### src/rtl/sigan_sequencer_if.sv
// Front-panel / capture-datapath signal bundle for the signature analyzer sequencer.
// The sequencer takes the slave view; the driver of controls and signatures takes master.
interface sigan_sequencer_if;
  logic        hold;
  logic        rearm;
  logic        gate;
  logic        sig_valid;
  logic [15:0] sig_word;
  logic        arm;
  logic [15:0] disp_word;
  logic        disp_valid;
  logic        unstable;
  logic        timeout;
  logic        gate_led;

  modport master (
    output hold, rearm, gate, sig_valid, sig_word,
    input  arm, disp_word, disp_valid, unstable, timeout, gate_led
  );

  modport slave (
    input  hold, rearm, gate, sig_valid, sig_word,
    output arm, disp_word, disp_valid, unstable, timeout, gate_led
  );
endinterface

### src/rtl/sigan_sequencer.sv
// Measurement sequencer: arms the capture datapath, accepts latched signatures,
// tracks stability, supports single-shot hold, flags missing captures, stretches the gate LED.
module sigan_sequencer #(
  parameter int unsigned TIMEOUT_CYCLES = 1048576,
  parameter int unsigned STABLE_COUNT   = 2,
  parameter int unsigned LED_STRETCH    = 1024
) (
  input  logic               clk,
  input  logic               reset_l,
  sigan_sequencer_if.slave   bus
);

  localparam int unsigned TW = $clog2(TIMEOUT_CYCLES);
  localparam int unsigned MW = $clog2(STABLE_COUNT + 1);
  localparam int unsigned LW = $clog2(LED_STRETCH + 1);

  typedef enum logic [1:0] {IDLE, ARMED, CAPTURE, HELD} state_t;

  state_t        state_q, state_d;
  logic          arm_q, arm_d;
  logic [15:0]   disp_word_q, disp_word_d;
  logic          disp_valid_q, disp_valid_d;
  logic          unstable_q, unstable_d;
  logic          timeout_q, timeout_d;
  logic          prev_valid_q, prev_valid_d;
  logic [MW-1:0] match_q, match_d, match_inc;
  logic [TW-1:0] tcnt_q, tcnt_d;
  logic [LW-1:0] led_cnt_q, led_cnt_d;
  logic          gate_led_q, gate_led_d;
  logic          window, accept, expire;

  always_ff @(posedge clk or negedge reset_l) begin
    if (!reset_l) begin
      state_q      <= IDLE;
      arm_q        <= 1'b0;
      disp_word_q  <= '0;
      disp_valid_q <= 1'b0;
      unstable_q   <= 1'b0;
      timeout_q    <= 1'b0;
      prev_valid_q <= 1'b0;
      match_q      <= '0;
      tcnt_q       <= '0;
      led_cnt_q    <= '0;
      gate_led_q   <= 1'b0;
    end else begin
      state_q      <= state_d;
      arm_q        <= arm_d;
      disp_word_q  <= disp_word_d;
      disp_valid_q <= disp_valid_d;
      unstable_q   <= unstable_d;
      timeout_q    <= timeout_d;
      prev_valid_q <= prev_valid_d;
      match_q      <= match_d;
      tcnt_q       <= tcnt_d;
      led_cnt_q    <= led_cnt_d;
      gate_led_q   <= gate_led_d;
    end
  end

  always_comb begin
    state_d      = state_q;
    disp_word_d  = disp_word_q;
    disp_valid_d = disp_valid_q;
    unstable_d   = unstable_q;
    timeout_d    = timeout_q;
    prev_valid_d = prev_valid_q;
    match_d      = match_q;
    match_inc    = match_q;
    tcnt_d       = tcnt_q;
    led_cnt_d    = led_cnt_q;
    gate_led_d   = 1'b0;

    window = (state_q == ARMED) || (state_q == CAPTURE);
    accept = window && bus.sig_valid;
    // A signature arriving on the expiry cycle takes precedence over the timeout.
    expire = window && !bus.sig_valid && (tcnt_q == TW'(TIMEOUT_CYCLES - 1));

    unique case (state_q)
      IDLE: begin
        state_d = ARMED;
        tcnt_d  = '0;
      end
      ARMED: begin
        if (accept)        state_d = bus.hold ? HELD : ARMED;
        else if (bus.gate) state_d = CAPTURE;
      end
      CAPTURE: begin
        if (accept)         state_d = bus.hold ? HELD : ARMED;
        else if (!bus.gate) state_d = ARMED;
      end
      HELD: begin
        if (bus.rearm || !bus.hold) begin
          state_d = ARMED;
          tcnt_d  = '0;
        end
      end
    endcase

    if (window) begin
      if (accept || expire) tcnt_d = '0;
      else                  tcnt_d = tcnt_q + TW'(1);
    end

    if (accept) begin
      timeout_d = 1'b0;
      if (!prev_valid_q) begin
        disp_word_d  = bus.sig_word;
        disp_valid_d = 1'b1;
        unstable_d   = 1'b0;
        match_d      = '0;
        prev_valid_d = 1'b1;
      end else if (bus.sig_word != disp_word_q) begin
        unstable_d  = 1'b1;
        match_d     = '0;
        disp_word_d = bus.sig_word;
      end else begin
        match_inc = (match_q >= MW'(STABLE_COUNT)) ? match_q : match_q + MW'(1);
        match_d   = match_inc;
        if (match_inc >= MW'(STABLE_COUNT)) unstable_d = 1'b0;
      end
    end else if (expire) begin
      timeout_d    = 1'b1;
      disp_valid_d = 1'b0;
      prev_valid_d = 1'b0;
      unstable_d   = 1'b0;
    end

    if (bus.gate) begin
      led_cnt_d  = LW'(LED_STRETCH);
      gate_led_d = 1'b1;
    end else if (led_cnt_q != '0) begin
      led_cnt_d  = led_cnt_q - LW'(1);
      gate_led_d = 1'b1;
    end
  end

  assign arm_d = (state_d == ARMED) || (state_d == CAPTURE);

  assign bus.arm        = arm_q;
  assign bus.disp_word  = disp_word_q;
  assign bus.disp_valid = disp_valid_q;
  assign bus.unstable   = unstable_q;
  assign bus.timeout    = timeout_q;
  assign bus.gate_led   = gate_led_q;

endmodule
### src/flat_wrapper.sv
// flat-port wrapper written by rule: the top's interface ports become plain ports
module sigan_sequencer_flat 
#(
  parameter int unsigned TIMEOUT_CYCLES = 1048576,
  parameter int unsigned STABLE_COUNT   = 2,
  parameter int unsigned LED_STRETCH    = 1024
)
  (clk, reset_l, bus_hold, bus_rearm, bus_gate, bus_sig_valid, bus_sig_word, bus_arm, bus_disp_word, bus_disp_valid, bus_unstable, bus_timeout, bus_gate_led);
  sigan_sequencer_if bus_i ();
  input  logic clk;
  input  logic reset_l;
  input wire logic [$bits(bus_i.hold)-1:0] bus_hold;
  input wire logic [$bits(bus_i.rearm)-1:0] bus_rearm;
  input wire logic [$bits(bus_i.gate)-1:0] bus_gate;
  input wire logic [$bits(bus_i.sig_valid)-1:0] bus_sig_valid;
  input wire logic [$bits(bus_i.sig_word)-1:0] bus_sig_word;
  output wire logic [$bits(bus_i.arm)-1:0] bus_arm;
  output wire logic [$bits(bus_i.disp_word)-1:0] bus_disp_word;
  output wire logic [$bits(bus_i.disp_valid)-1:0] bus_disp_valid;
  output wire logic [$bits(bus_i.unstable)-1:0] bus_unstable;
  output wire logic [$bits(bus_i.timeout)-1:0] bus_timeout;
  output wire logic [$bits(bus_i.gate_led)-1:0] bus_gate_led;
  assign bus_i.hold = bus_hold;
  assign bus_i.rearm = bus_rearm;
  assign bus_i.gate = bus_gate;
  assign bus_i.sig_valid = bus_sig_valid;
  assign bus_i.sig_word = bus_sig_word;
  assign bus_arm = bus_i.arm;
  assign bus_disp_word = bus_i.disp_word;
  assign bus_disp_valid = bus_i.disp_valid;
  assign bus_unstable = bus_i.unstable;
  assign bus_timeout = bus_i.timeout;
  assign bus_gate_led = bus_i.gate_led;
  sigan_sequencer #(.TIMEOUT_CYCLES(TIMEOUT_CYCLES), .STABLE_COUNT(STABLE_COUNT), .LED_STRETCH(LED_STRETCH)) u_core (.clk(clk), .reset_l(reset_l), .bus(bus_i));
endmodule
### config.mk
export PLATFORM = ihp-sg13g2
export DESIGN_NAME = sigan_sequencer_flat
export DESIGN_NICKNAME = d
export VERILOG_FILES = /design/src/rtl/sigan_sequencer_if.sv /design/src/rtl/sigan_sequencer.sv /design/src/flat_wrapper.sv
export SDC_FILE = /design/constraint.sdc
export NUM_CORES = 1
export LEC_CHECK = 0
export BUFFER_PORTS_ARGS = -buffer_cell sg13g2_buf_2
export CORE_ASPECT_RATIO = 0.75
export CORE_MARGIN = 17
export CORE_UTILIZATION = 61
export DETAILED_ROUTE_END_ITERATION = 8
export PLACE_DENSITY = 0.86
export SLEW_MARGIN = 15
export SYNTH_ARGS = -nofsm -noshare
export SYNTH_HDL_FRONTEND = slang
export SYNTH_SLANG_ARGS = --single-unit
### constraint.sdc
create_clock -name clk -period 2.22 [get_ports clk]
set_input_delay 0 -clock clk [delete_from_list [all_inputs] [get_ports clk]]
set_output_delay 0 -clock clk [all_outputs]
set_load 0.02 [all_outputs]
; ---- Yosys cells after proc, flatten, opt, wreduce, memory -nomap -nowiden
; Index checks and enable logic that the tools add are counted.
; Widths: inputs -> output; s select.
[op_classes]
n_addsub = 3
magnitude_cmp = 2
n_eq_ne = 11
mux = 30
reduce_logical = 18
[op_table]
columns = operator, n
row1 = $mux 20, 3
row2 = $pmux 20 s2, 1
row3 = $mux 16, 2
row4 = $mux 11, 2
row5 = $add 20x1->20 const B, 1
row6 = $eq 20x20->1 const B, 1
row7 = $mux 2, 9
row8 = $ne 16x16->1, 1
row9 = $mux 1, 12
row10 = $reduce_bool 11->1, 1
row11 = $sub 11x1->11 const B, 1
row12 = $pmux 2 s4, 1
row13 = $reduce_and 2->1, 4
row14 = $eq 2x2->1 const B, 3
row15 = $eq 2x1->1 const B, 2
row16 = $ge 2x2->1 const B, 2
row17 = $logic_or 1x1->1, 4
row18 = $ne 2x2->1 const B, 2
row19 = $ne 4x4->1 const B, 1
row20 = $reduce_bool 2->1, 2
row21 = $logic_and 1x1->1, 3
row22 = $ne 3x1->1 const B, 1
row23 = $reduce_bool 3->1, 1
row24 = $add 2x1->2 const B, 1
row25 = other kinds (2), 3
[totals]
reg_bits = 57
output_inout_bits = 21
wordCells = 75

; ---- Longest topological paths before layout
; Gate-level depths: netlist of the first run.
[depth]
word_depth = 7
depth_mapped = 7

; ---- Worst setup path after synthesis of the first run
; Ideal clock, no wire load.
[synth_timing]
path_kind = reg-to-reg
start = register u_core.tcnt_q[0]
end = register u_core.tcnt_q[13]
setup_ns = 0.119
t_arrival_ns = 1.168
required_ns = 2.101
setup_slack_ns = 0.933
path_stages_with_launch = 8
synth_period_minus_slack_ns = 1.287
path_cell_list = dfrbpq_1 > nand3_1 > buf_4 > nor4_2 > a21o_1 > buf_8 > o21ai_1 > a21o_1
[synth_via]
elab_chain_len = 5
elab_cells_between_ends = 6
[synth_lines]
columns = item, line_no
row1 = "start, declared", sigan_sequencer.sv:27  ; logic [TW-1:0] tcnt_q, tcnt_d;
row2 = "start signal, assigned", sigan_sequencer.sv:54  ; tcnt_q <= tcnt_d;
row3 = "parallel branches: the longest is 3 deep, another holds $add 20x1->20", -
row4 = $mux 20 *, sigan_sequencer.sv:100  ; if (accept || expire) tcnt_d = '0;
row5 = $mux 20 *, sigan_sequencer.sv:99  ; if (window) begin
; Mark *: on every way between the ends.
; A chain may end at the register's enable or synchronous reset.

; ---- Final worst setup path of the first run
[layout_timing]
start = register u_core.tcnt_q[0]
end = register u_core.tcnt_q[16]
; The elaborated chain is that of the path after synthesis.

==> flow_summary_export.csv, run 1 <==
group,metric,value,unit
timing,final_max_slew_viol_count,0,
pwr,power.static_leakage,157,nW
timing,max_clock_freq,615,MHz
floorplan,fp.dieArea,16000,um2
floorplan,boundaryPins,43,
global_route,grt_pass1_wl,15.9,mm
global_route,gr-usage-metal4,0.0903,%
run,max-cap-violations,0,
drt,number_of_nets_still_failing_antenna_checks_after_routing,0,
setup_path,reg2reg_from,"u_core.tcnt_q[0]",
yosys,leading_register_cell_type_out_of_synthesis,"sg13g2_dfrbpq_1",
cells_and_area,fill_cells,292,
hold_path,min-delay-start,"bus_rearm",
global_route,grt_start_max_net_pins,17,
placed_design,placed_cells,331,
timing,report.final.setup_viol,0,
floorplan,num_rows,20,
floorplan,design.core.area,8020,um2
setup_path,endpoint_kind,"register",
global_route,first_global_vias,2500,
timing,layout_worst_path_cycle_share,73.3,%
setup_path,critPathLaunchType,"register",
yosys,synth.area.top_cells,"sg13g2_dfrbpq_1 54%, sg13g2_mux2_1 6.3%, sg13g2_xnor2_1 5.0%",
pwr,pwr_density_cell,525,nW/um2
clock_network,clk-insertion-delay-late,330,ps
clock_network,clk_pin_slew,30,ps
drt,remaining_drc_errors,0,
global_route,metal3_usage,12.9,%
pwr,switchingPower,0.783,mW
status,failing_checks,"max-fanout violations",
floorplan,die_height,114,um
yosys,synthDominantCellAreaShare,53.8,%
drt,detail_route.vias_per_cell,6.40,
drt,routedWlPerCell,25.8,um
cells_and_area,post_layout_nonfiller_instances,375,
cells_and_area,insertedDiodeCount,0,
yosys,syn_area_per_cell,18.5,um2
yosys,synth_largest_area_cell,"sg13g2_dfrbpq_1",
setup_path,maximum_fanout_encountered_on_the_critical_timing_path,7,
pwr,power.ir.vdd_worst,0.00478,V
setup_path,critical_path_arrival,1830,ps
clock_network,gates_resized_cts_repair,0,
cells_and_area,nets,392,
timing,fin_tns_setup,0,ps
global_route,globalRouteTotalUtil,8.99,%
setup_path,destination_of_the_worst_register_to_register_timing_path,"u_core.tcnt_q[16]",
yosys,ys_types,30,
cells_and_area,multi_input_area,2220,um2
pwr,internal_power,2.55,mW
clock_network,tritoncts,"done",
clock_network,cts_setup_buffers,0,
cells_and_area,area_added_between_synthesis_and_finish,22.3,%
clock_network,ctsRootBufferMaster,"sg13g2_buf_4",
yosys,netlist_instances,281,
hold_path,worst_hold_path_type,"input pin to register",
clock_network,cts_max_level,4,
yosys,synth_top_cells_by_count,"57 x sg13g2_dfrbpq_1, 27 x sg13g2_nand2_1, 24 x sg13g2_o21ai_1, 18 x sg13g2_mux2_1, 18 x sg13g2_xnor2_1",
timing,slew-limit-headroom,76.6,%
timing,hold_viol_final,0,
placed_design,post-dp-hpwl,6.73,mm
global_route,overflow,0,
yosys,ys_ff_latch,57,
global_route,metal2_usage,24.6,%
global_route,most_used_routing_layer,"Metal2",
yosys,yosys.cell_count.top_type,"sg13g2_dfrbpq_1",
timing,drv_fanout,1,
pwr,clockPowerShare,25.7,%
drt,drt-initial-drc-count,146,
pwr,share_comb_of_total_power,20.7,%
hold_path,timing.hold.worst_endpoint,"u_core.tcnt_q[19]",
drt,routed_wl,9.66,mm
drt,detailedRoute.firstPassIterationCount,4,
timing,fin_worst_skew,7.56,ps
clock_network,quantity_of_hold_fixing_buffers_added_after_cts,20,
pwr,power.sequential.fraction,53.6,%
cells_and_area,drive_above_1_share,17.9,%
clock_network,cts_buffer_depth,2,
yosys,syn_nets,303,
timing,unrepaired_setup_endpoints_after_global_routing,"no",
floorplan,floorplan.initialDensity,64.7,%
placed_design,finalWeightedCongestion,0.455,
clock_network,cts-buffers-inserted,17,
setup_path,reg2reg_setup_slack,590,ps
yosys,netlist_area,5190,um2
yosys,part_of_the_yosys_area_used_for_sequential_elements,53.8,%
floorplan,well_tap_count,0,
cells_and_area,area.sequential,2790,um2
pwr,power.share.switching,23.5,%
floorplan,chipWidth,141,um
placed_design,port_buffers,42,
setup_path,worst_ep_required_time,2420,ps
hold_path,hold_path_depth,4,
status,outcome,"finished with violations",
global_route,grt_antenna_before_repair,0,
timing,tightestPinTransition,588,ps
timing,tmin_final,1630,ps
clock_network,cts.sinks,57,
yosys,yosys_warnings,1,
setup_path,type_of_the_setup_path_with_the_least_slack,"register to register",
setup_path,r2r_cells,5,
drt,vias,2400,
==> how the worst max path moves through the flow <==
stage / slack (ps) / depth (start not counted) / startpoint / endpoint
after global placement: 680 / 7 / u_core.tcnt_q[0] / u_core.tcnt_q[13]
final: 590 / 5 / u_core.tcnt_q[0] / u_core.tcnt_q[16]
after CTS: 620 / 5 / u_core.tcnt_q[0] / u_core.tcnt_q[16]
after floorplan: 930 / 7 / u_core.tcnt_q[0] / u_core.tcnt_q[13]
after global routing: 440 / 5 / u_core.tcnt_q[0] / u_core.tcnt_q[16]
after detailed placement: 620 / 5 / u_core.tcnt_q[0] / u_core.tcnt_q[16]
==> final cells by class <==
type                    instances  area share (%)
repair buffers                 79            13.1
inverters                      14            1.20
clock inverters                 7           0.600
clock buffers                  17            6.17
flip-flops and latches         57            44.0
multi-input cells             201            34.9
==> worst max-delay path, cell delays in order (launching register included) <==
cell	delay, ps
sg13g2_dfrbpq_1	240
sg13g2_nand3_1	270
sg13g2_nor4_1	560
sg13g2_nand3_1	240
sg13g2_nand3b_1	140
sg13g2_o21ai_1	40
==> metrics by stage <==
stage | utilization (%) | setup WS, ps | hold WS, ps | power, mW | cell area [um2]
after floorplan | - | 933 | 58.7 | 2.23 | 5190
after detailed placement | 69.7 | 620 | 172 | 2.45 | 5590
after global placement | 69.7 | 678 | 170 | 2.41 | 5590
after global routing | 79.1 | 437 | 67.1 | 3.49 | 6350
after CTS | 79.1 | 621 | 34.0 | 3.33 | 6350
final | 79.1 | 593 | 51.6 | 3.33 | 6350
==> cells by family after synthesis <==
logic type / share of synthesized area [%]
mux: 6.29
xor+xnor: 5.87
flops: 53.8
compound gates: 11.0
simple gates: 19.6
buf+inv: 3.46
==> power groups by stage <==
stage / combinational (mW) / clock [mW] / sequential (mW)
6_report: 0.690 / 0.856 / 1.79
5_1_grt: 0.753 / 0.921 / 1.81
4_1_cts: 0.682 / 0.860 / 1.78
3_5_place_dp: 0.652 / 0 / 1.80
3_3_place_gp: 0.628 / 0 / 1.78
2_1_floorplan: 0.400 / 0 / 1.83
==> layout by cell type (no fill, tap or decap), types with 3 or more instances in the layout <==
cell type,synthesis,final
sg13g2_xnor2_1,18,18
sg13g2_nand3_1,11,11
sg13g2_a21oi_2,4,4
sg13g2_xor2_1,3,3
sg13g2_buf_1,5,17
sg13g2_a21oi_1,13,13
sg13g2_nor2b_1,5,5
sg13g2_nor4_1,5,5
sg13g2_buf_2,0,42
sg13g2_nand4_1,10,10
sg13g2_mux2_1,18,18
sg13g2_nor3_1,13,13
sg13g2_buf_8,1,16
sg13g2_o21ai_1,24,24
sg13g2_inv_1,14,21
sg13g2_a21o_1,13,13
sg13g2_nor2_1,12,12
sg13g2_or3_1,3,3
sg13g2_and2_1,5,5
sg13g2_nand2_1,27,27
sg13g2_dfrbpq_1,57,57
sg13g2_dlygate4sd3_1,0,20
sg13g2_nand3b_1,6,6
==> flip-flops by register name, summed over array words and instances, names as in the netlist <==
register,count
u_core.bus.disp_word,16
u_core.tcnt_q,20
u_core.state_q,2
u_core.bus.unstable,1
u_core.bus.disp_valid,1
u_core.led_cnt_q,11
u_core.bus.timeout,1
u_core.bus.gate_led,1
u_core.prev_valid_q,1
u_core.match_q,2
u_core.bus.arm,1
==> metal layers <==
layer   part of all wire (%)  routed length [um]
Metal3                    41                3940
Metal4                   4.1                 392
Metal2                    55                5330
Metal5                     0                   0
No activity file was read; power rests on OpenSTA's default activity.
==> run 2, diff against run 1 <==
--- a/config.mk
+++ b/config.mk
@@ -5,12 +5,13 @@
 export SDC_FILE = /design/constraint.sdc
 export NUM_CORES = 1
 export LEC_CHECK = 0
+export ABC_AREA = 1
 export BUFFER_PORTS_ARGS = -buffer_cell sg13g2_buf_2
 export CORE_ASPECT_RATIO = 0.75
 export CORE_MARGIN = 17
-export CORE_UTILIZATION = 61
+export CORE_UTILIZATION = 51
 export DETAILED_ROUTE_END_ITERATION = 8
-export PLACE_DENSITY = 0.86
+export PLACE_DENSITY = 0.77
 export SLEW_MARGIN = 15
 export SYNTH_ARGS = -nofsm -noshare
 export SYNTH_HDL_FRONTEND = slang
==> constraint.sdc (replaced) <==
create_clock -name clk -period 1.3 [get_ports clk]
set_input_delay 0 -clock clk [delete_from_list [all_inputs] [get_ports clk]]
set_output_delay 0 -clock clk [all_outputs]
set_load 0.02 [all_outputs]
==> run 2 against run 1 <==
Compared with the run above:
- the flow still finishes with violations (max-fanout violations)
- register-to-register slack got worse by 490 ps
- routed wire length fell by 4.5%
- fmax rose by 37%
- clock power rose by 69%
- die area rose by 12%
- via count barely moved
- synthesized cell count rose by 12%
- critical path depth rose by 1
- utilization fell by 11 points
- cell count rose by 15%
- critical path type unchanged
==> flow_summary_export.csv, run 2 <==
group,metric,value,unit
global_route,overflow,0,
clock_network,cts_max_level,4,
yosys,xor_xnor_share_of_the_synthesized_area,6.34,%
setup_path,reg2reg_from,"u_core.led_cnt_q[0]",
floorplan,die_height,120,um
yosys,yosys.cell_count.top_type,"sg13g2_nand2_1",
pwr,power.sequential.fraction,55.0,%
setup_path,r2r_cells,6,
timing,hold_viol_final,0,
cells_and_area,drive_above_1_share,19.7,%
clock_network,clk_pin_slew,30,ps
floorplan,boundaryPins,43,
pwr,switchingPower,1.17,mW
drt,detailedRoute.firstPassIterationCount,4,
placed_design,finalWeightedCongestion,0.473,
floorplan,fp.dieArea,17900,um2
yosys,yosys_warnings,1,
drt,remaining_drc_errors,0,
timing,final_max_slew_viol_count,0,
yosys,synthDominantCellAreaShare,55.4,%
cells_and_area,post_layout_nonfiller_instances,432,
yosys,synth_top_cells_by_count,"66 x sg13g2_nand2_1, 57 x sg13g2_dfrbpq_1, 37 x sg13g2_nor2_1, 29 x sg13g2_nand3_1, 27 x sg13g2_inv_1",
floorplan,chipWidth,149,um
yosys,synth-compound-area-share,2.81,%
pwr,share_comb_of_total_power,17.7,%
cells_and_area,area_added_between_synthesis_and_finish,27.7,%
clock_network,tritoncts,"done",
global_route,globalRouteTotalUtil,7.67,%
setup_path,type_of_the_setup_path_with_the_least_slack,"register to register",
clock_network,cts-buffers-inserted,17,
yosys,synth_largest_area_cell,"sg13g2_dfrbpq_1",
drt,dr_wl_metal4,233,um
drt,vias,2398,
timing,max_clock_freq,839,MHz
timing,fin_worst_skew,11.9,ps
yosys,leading_register_cell_type_out_of_synthesis,"sg13g2_dfrbpq_1",
pwr,pwr_density_cell,827,nW/um2
cells_and_area,layout.cells.most_common_list,"66 x sg13g2_nand2_1, 56 x sg13g2_dfrbpq_1, 48 x sg13g2_buf_2",
pwr,power.static_leakage,235,nW
yosys,main_combinational_cell_family_by_area_after_synthesis,"simple AND/OR/NAND/NOR gates",
cells_and_area,largest_register_ff_count,20,
floorplan,floorplan.initialDensity,53.0,%
pwr,internal_power,4.15,mW
yosys,synth.mux.area_fraction,0,%
setup_path,reg2reg_setup_slack,110,ps
timing,layout_worst_path_cycle_share,91.7,%
hold_path,timing.hold.worst_endpoint,"u_core.led_cnt_q[9]",
yosys,syn_area_per_cell,16.0,um2
yosys,part_of_the_yosys_area_used_for_sequential_elements,55.4,%
drt,detail_route.vias_per_cell,5.55,
cells_and_area,insertedDiodeCount,0,
placed_design,post-dp-hpwl,6.55,mm
yosys,syn_nets,337,
clock_network,cts_buffer_depth,2,
yosys,ys_types,25,
global_route,grt_start_max_net_pins,17,
run,max-cap-violations,0,
pwr,power.ir.vdd_worst,0.0102,V
floorplan,well_tap_count,0,
drt,metal2_layer_wirelength_in_the_final_routing,5.27,mm
placed_design,placed_cells,378,
timing,tmin_final,1190,ps
hold_path,hold_path_depth,3,
global_route,grt_antenna_before_repair,0,
timing,drv_fanout,1,
pwr,power.share.switching,22.0,%
setup_path,worst_ep_required_time,1510,ps
global_route,first_global_vias,2468,
drt,number_of_nets_still_failing_antenna_checks_after_routing,0,
drt,drt-initial-drc-count,140,
yosys,synth.area.top_cells,"sg13g2_dfrbpq_1 55%, sg13g2_nand2_1 9.5%, sg13g2_nor2_1 5.3%",
hold_path,worst_hold_path_type,"input pin to register",
pwr,clockPowerShare,27.3,%
clock_network,clk-insertion-delay-late,340,ps
status,failing_checks,"max-fanout violations",
setup_path,destination_of_the_worst_register_to_register_timing_path,"u_core.led_cnt_q[4]",
floorplan,num_rows,22,
cells_and_area,final_common_cell,"sg13g2_nand2_1",
clock_network,ctsRootBufferMaster,"sg13g2_buf_4",
timing,slew-limit-headroom,90.9,%
yosys,ys_ff_latch,57,
placed_design,port_buffers,42,
timing,tightestPinTransition,227,ps
floorplan,design.core.area,9500,um2
yosys,synth_simple_gate_area_share,31.1,%
cells_and_area,reg_with_most_ffs,"u_core.tcnt_q",
setup_path,critPathLaunchType,"register",
cells_and_area,nets,449,
drt,routed_wl,9.23,mm
setup_path,maximum_fanout_encountered_on_the_critical_timing_path,8,
drt,routed-wl-metal3,3.72,mm
yosys,netlist_instances,315,
drt,routedWlPerCell,21.4,um
setup_path,endpoint_kind,"register",
clock_network,cts.sinks,57,
hold_path,min-delay-start,"bus_gate",
placed_design,placed_area,5560,um2
yosys,netlist_area,5040,um2
status,outcome,"finished with violations",
cells_and_area,finished_cell_area,6430,um2
global_route,grt_pass1_wl,15.0,mm
setup_path,critical_path_arrival,1400,ps
timing,report.final.setup_viol,0,
run 2: cell count changes in the layout (fill, tap and decap cells not counted), sizes merged, moves of 12 or more:
cell   change
nand2     +46
nor2      +29
o21ai     -20
buf       +18
mux2      -18
nand3     +18
nor3      +15
inv       +13
a21o      -12
run 2: logic make-up after synthesis:
family | count (synthesis)
AOI/OAI and AO/OA | 15
xor gates and xnor gates | 22
buffers and inverters | 33
DFF | 57
and+or+nand+nor | 188
run 2: per-stage QoR:
stage | power [mW] | hold WS, ps | util [%] | TNS, ps | setup WS, ps
after floorplan | 3.49 | 96.3 | - | 0 | 194
after global placement | 3.78 | 160 | 58.5 | 0 | 104
after detailed placement | 3.81 | 171 | 58.5 | 0 | 36.8
after CTS | 5.33 | 182 | 66.8 | 0 | 15.5
after global routing | 5.56 | 188 | 67.7 | -4.15 | -4.15
final | 5.32 | 202 | 67.7 | 0 | 108
run 2: final cells by class:
type                            count  area [um2]
Clock buffer                       17         392
Clock inverter                      7        38.1
Fill cell                         465        3070
Inverter                           27         149
Multi-Input combinational cell    225        2030
Sequential cell                    57        2790
Timing Repair Buffer               99        1030
run 2: power by group through the flow:
stage | Clock [mW] | Sequential, mW | Combinational [mW]
4_1_cts | 1.48 | 2.92 | 0.925
5_1_grt | 1.57 | 2.95 | 1.04
6_report | 1.45 | 2.93 | 0.939
3_5_place_dp | 0 | 2.94 | 0.869
2_1_floorplan | 0 | 3.00 | 0.495
3_3_place_gp | 0 | 2.93 | 0.844
run 2: worst max path at each step:
stage | start | end | slack [ps] | cells past startpoint
after floorplan | u_core.bus.disp_word[0] | u_core.bus.disp_word[0] | 190 | 10
after global placement | u_core.tcnt_q[0] | u_core.tcnt_q[18] | 100 | 9
after detailed placement | u_core.tcnt_q[0] | u_core.tcnt_q[16] | 40 | 9
after CTS | u_core.state_q[1] | u_core.state_q[1] | 20 | 7
after global routing | u_core.tcnt_q[2] | u_core.tcnt_q[12] | -4 | 6
final | u_core.led_cnt_q[0] | u_core.led_cnt_q[4] | 110 | 6
run 2: layer usage:
| metal | up-vias | global-route usage (%) | share of wire [%] |
|---|---|---|---|
| Metal4 | 0 | 0 | 2.5 |
| Metal1 | 1289 | - | - |
| Metal2 | 1072 | 20.7 | 57 |
| Metal5 | - | 0 | 0 |
| Metal3 | 37 | 11.2 | 40 |
run 2: worst max-delay path, stage by stage (launching register included):
cell and delay, ps:
sg13g2_dfrbpq_1 210, sg13g2_nor3_1 120, sg13g2_nor2b_1 180, sg13g2_nand3_1 140, sg13g2_nor3_1 180, sg13g2_buf_2 180, sg13g2_nor3_1 60
run 2: timing repair:
action                                  CTS  global route
hold endpoints to repair                 34             0
setup buffers                             0             8
gates resized for setup                   0             9
hold buffers                             22             0
endpoints found under the setup margin    0            35
==> run 3, diff against run 2 <==
==> constraint.sdc (replaced) <==
create_clock -name clk -period 1 [get_ports clk]
set_input_delay 0 -clock clk [delete_from_list [all_inputs] [get_ports clk]]
set_output_delay 0 -clock clk [all_outputs]
set_load 0.02 [all_outputs]
==> run 3 against run 2 <==
Compared with the run above:
- the flow finishes with violations (max-fanout violations, negative setup slack)
- via count grew 13%
- critical endpoint is now u_core.bus.disp_word[12]
- critical path depth grew 4
- sequential cell count is the same
- die area is the same
- worst hold slack lost 150 ps
- clock skew shrank 6.2 ps
- register-to-register slack lost 260 ps
- non-clock buffer count grew 56
- fmax grew 3.6%
- highest routed layer unchanged
- worst setup slack lost 260 ps
==> flow_summary_export.csv, run 3 (synthesized netlist as in run 2, its figures left out) <==
group,metric,value,unit
status,outcome,"finished with violations",
status,failing_checks,"max-fanout violations, negative setup slack",
setup_path,endpoint_kind,"register",
cells_and_area,insertedDiodeCount,0,
timing,layout_worst_path_cycle_share,115,%
global_route,grt_antenna_before_repair,0,
clock_network,cts_buffer_depth,2,
setup_path,maximum_fanout_encountered_on_the_critical_timing_path,6,
floorplan,boundaryPins,43,
floorplan,num_rows,22,
cells_and_area,area_added_between_synthesis_and_finish,45.7,%
floorplan,design.core.area,9500,um2
setup_path,reg2reg_setup_slack,-150,ps
cells_and_area,drive_above_1_share,35.9,%
cells_and_area,reg_with_most_ffs,"u_core.tcnt_q",
cells_and_area,area.sequential,2820,um2
clock_network,ctsRootBufferMaster,"sg13g2_buf_4",
placed_design,finalWeightedCongestion,0.451,
timing,drv_fanout,1,
cells_and_area,final_common_cell,"sg13g2_buf_1",
timing,tmin_final,1150,ps
drt,vias,2719,
drt,remaining_drc_errors,0,
clock_network,cts.sinks,57,
setup_path,critical_path_arrival,1360,ps
timing,fin_worst_skew,5.70,ps
cells_and_area,layout.cells.most_common_list,"77 x sg13g2_buf_1, 56 x sg13g2_buf_2, 45 x sg13g2_nand2_2",
cells_and_area,nets,505,
floorplan,floorplan.initialDensity,53.0,%
floorplan,fp.dieArea,17900,um2
placed_design,place_worst_setup_slack,-101,ps
global_route,overflow,0,
setup_path,reg2reg_from,"u_core.bus.disp_word[3]",
global_route,grt_pass1_wl,16.0,mm
drt,drt-initial-drc-count,182,
clock_network,cts-buffers-inserted,17,
drt,number_of_nets_still_failing_antenna_checks_after_routing,0,
clock_network,clk_pin_slew,30,ps
pwr,pwr_density_cell,1020,nW/um2
setup_path,destination_of_the_worst_register_to_register_timing_path,"u_core.bus.disp_word[12]",
hold_path,hold_path_depth,5,
placed_design,post-dp-hpwl,6.91,mm
placed_design,port_buffers,42,
setup_path,worst_ep_required_time,1210,ps
global_route,grt_start_max_net_pins,17,
setup_path,critPathLaunchType,"register",
timing,unrepaired_setup_endpoints_after_global_routing,"yes",
run,max-cap-violations,0,
timing,final_max_slew_viol_count,0,
pwr,power.ir.vdd_worst,0.0142,V
timing,hold_viol_final,0,
cells_and_area,multi_input_area,2300,um2
drt,detailedRoute.firstPassIterationCount,4,
timing,fin_ws,-150,ps
clock_network,clk-insertion-delay-late,330,ps
drt,routed_wl,10.3,mm
setup_path,type_of_the_setup_path_with_the_least_slack,"register to register",
global_route,globalRouteTotalUtil,7.93,%
clock_network,cts_max_level,4,
floorplan,die_height,120,um
hold_path,worst_hold_path_type,"input pin to register",
drt,detail_route.vias_per_cell,5.48,
cells_and_area,fill_cells,371,
pwr,p_total,7.52,mW
floorplan,chipWidth,149,um
setup_path,r2r_cells,10,
cells_and_area,largest_register_ff_count,20,
timing,tightestPinTransition,242,ps
hold_path,timing.hold.worst_endpoint,"u_core.tcnt_q[4]",
global_route,first_global_vias,2702,
timing,max_clock_freq,869,MHz
clock_network,tritoncts,"done",
drt,routedWlPerCell,20.8,um
floorplan,well_tap_count,0,
timing,slew-limit-headroom,90.3,%
timing,report.final.setup_viol,50,
hold_path,min-delay-start,"bus_rearm",
pwr,power.static_leakage,200,nW
[run 3: what timing repair did]
action,CTS,global route
setup buffers,6,7
endpoints found under the setup margin,49,54
pin swaps,7,15
hold endpoints to repair,31,0
resized for setup,27,50
hold buffers,20,0
[run 3: worst max-delay path by stage]
stage | start | end | slack (ps) | cells after the start
finish | u_core.bus.disp_word[3] | u_core.bus.disp_word[12] | -150 | 10
global route | u_core.bus.disp_word[3] | u_core.bus.disp_word[15] | -220 | 10
CTS | u_core.tcnt_q[1] | u_core.tcnt_q[18] | -80 | 9
detailed placement | u_core.bus.disp_word[2] | u_core.bus.disp_word[5] | -100 | 10
global placement | u_core.bus.disp_word[6] | u_core.bus.disp_word[8] | -70 | 10
floorplan | u_core.bus.disp_word[0] | u_core.bus.disp_word[0] | -60 | 10
[run 3: layout make-up]
type                            count  share of cell area (%)
Clock inverter                      7                   0.519
Clock buffer                       25                    6.13
Multi-Input combinational cell    225                    31.3
Inverter                           27                    2.08
Timing Repair Buffer              155                    21.5
Sequential cell                    57                    38.5
[run 3: metrics by stage]
stage	instance area, um2	TNS (ps)	instances	hold slack [ps]	util, %
after global placement	6060	-1840	431	174	63.8
after global routing	7340	-8310	496	50.7	77.3
after detailed placement	6060	-2540	431	182	63.8
final	7340	-4780	496	50.1	77.3
after CTS	7040	-1810	489	37.0	74.1
after floorplan	5070	-754	315	96.3	-
[run 3: critical path, cell delays in order (launching register included)]
cell	delay, ps
sg13g2_dfrbpq_1	180
sg13g2_inv_1	50
sg13g2_a22oi_1	120
sg13g2_nand3_1	130
sg13g2_nor2_2	90
sg13g2_nand2_2	70
sg13g2_nand2_2	80
sg13g2_buf_8	90
sg13g2_buf_16	70
sg13g2_nand3_1	90
sg13g2_nand2_2	50
[run 3: per-layer routing]
metal | vias to the layer above | part of all wire, % | global-route usage, % | routed length, um
Metal2 | 1231 | 56 | 20.9 | 5730
Metal4 | 0 | 2.6 | 0.0263 | 273
Metal3 | 80 | 42 | 11.9 | 4320
Metal5 | - | 0 | 0 | 0
Metal1 | 1408 | - | - | -
[run 3: power breakdown]
part	switching, mW	internal [mW]
Clock	0.735	1.31
Combinational	0.853	0.808
Sequential	0.170	3.64
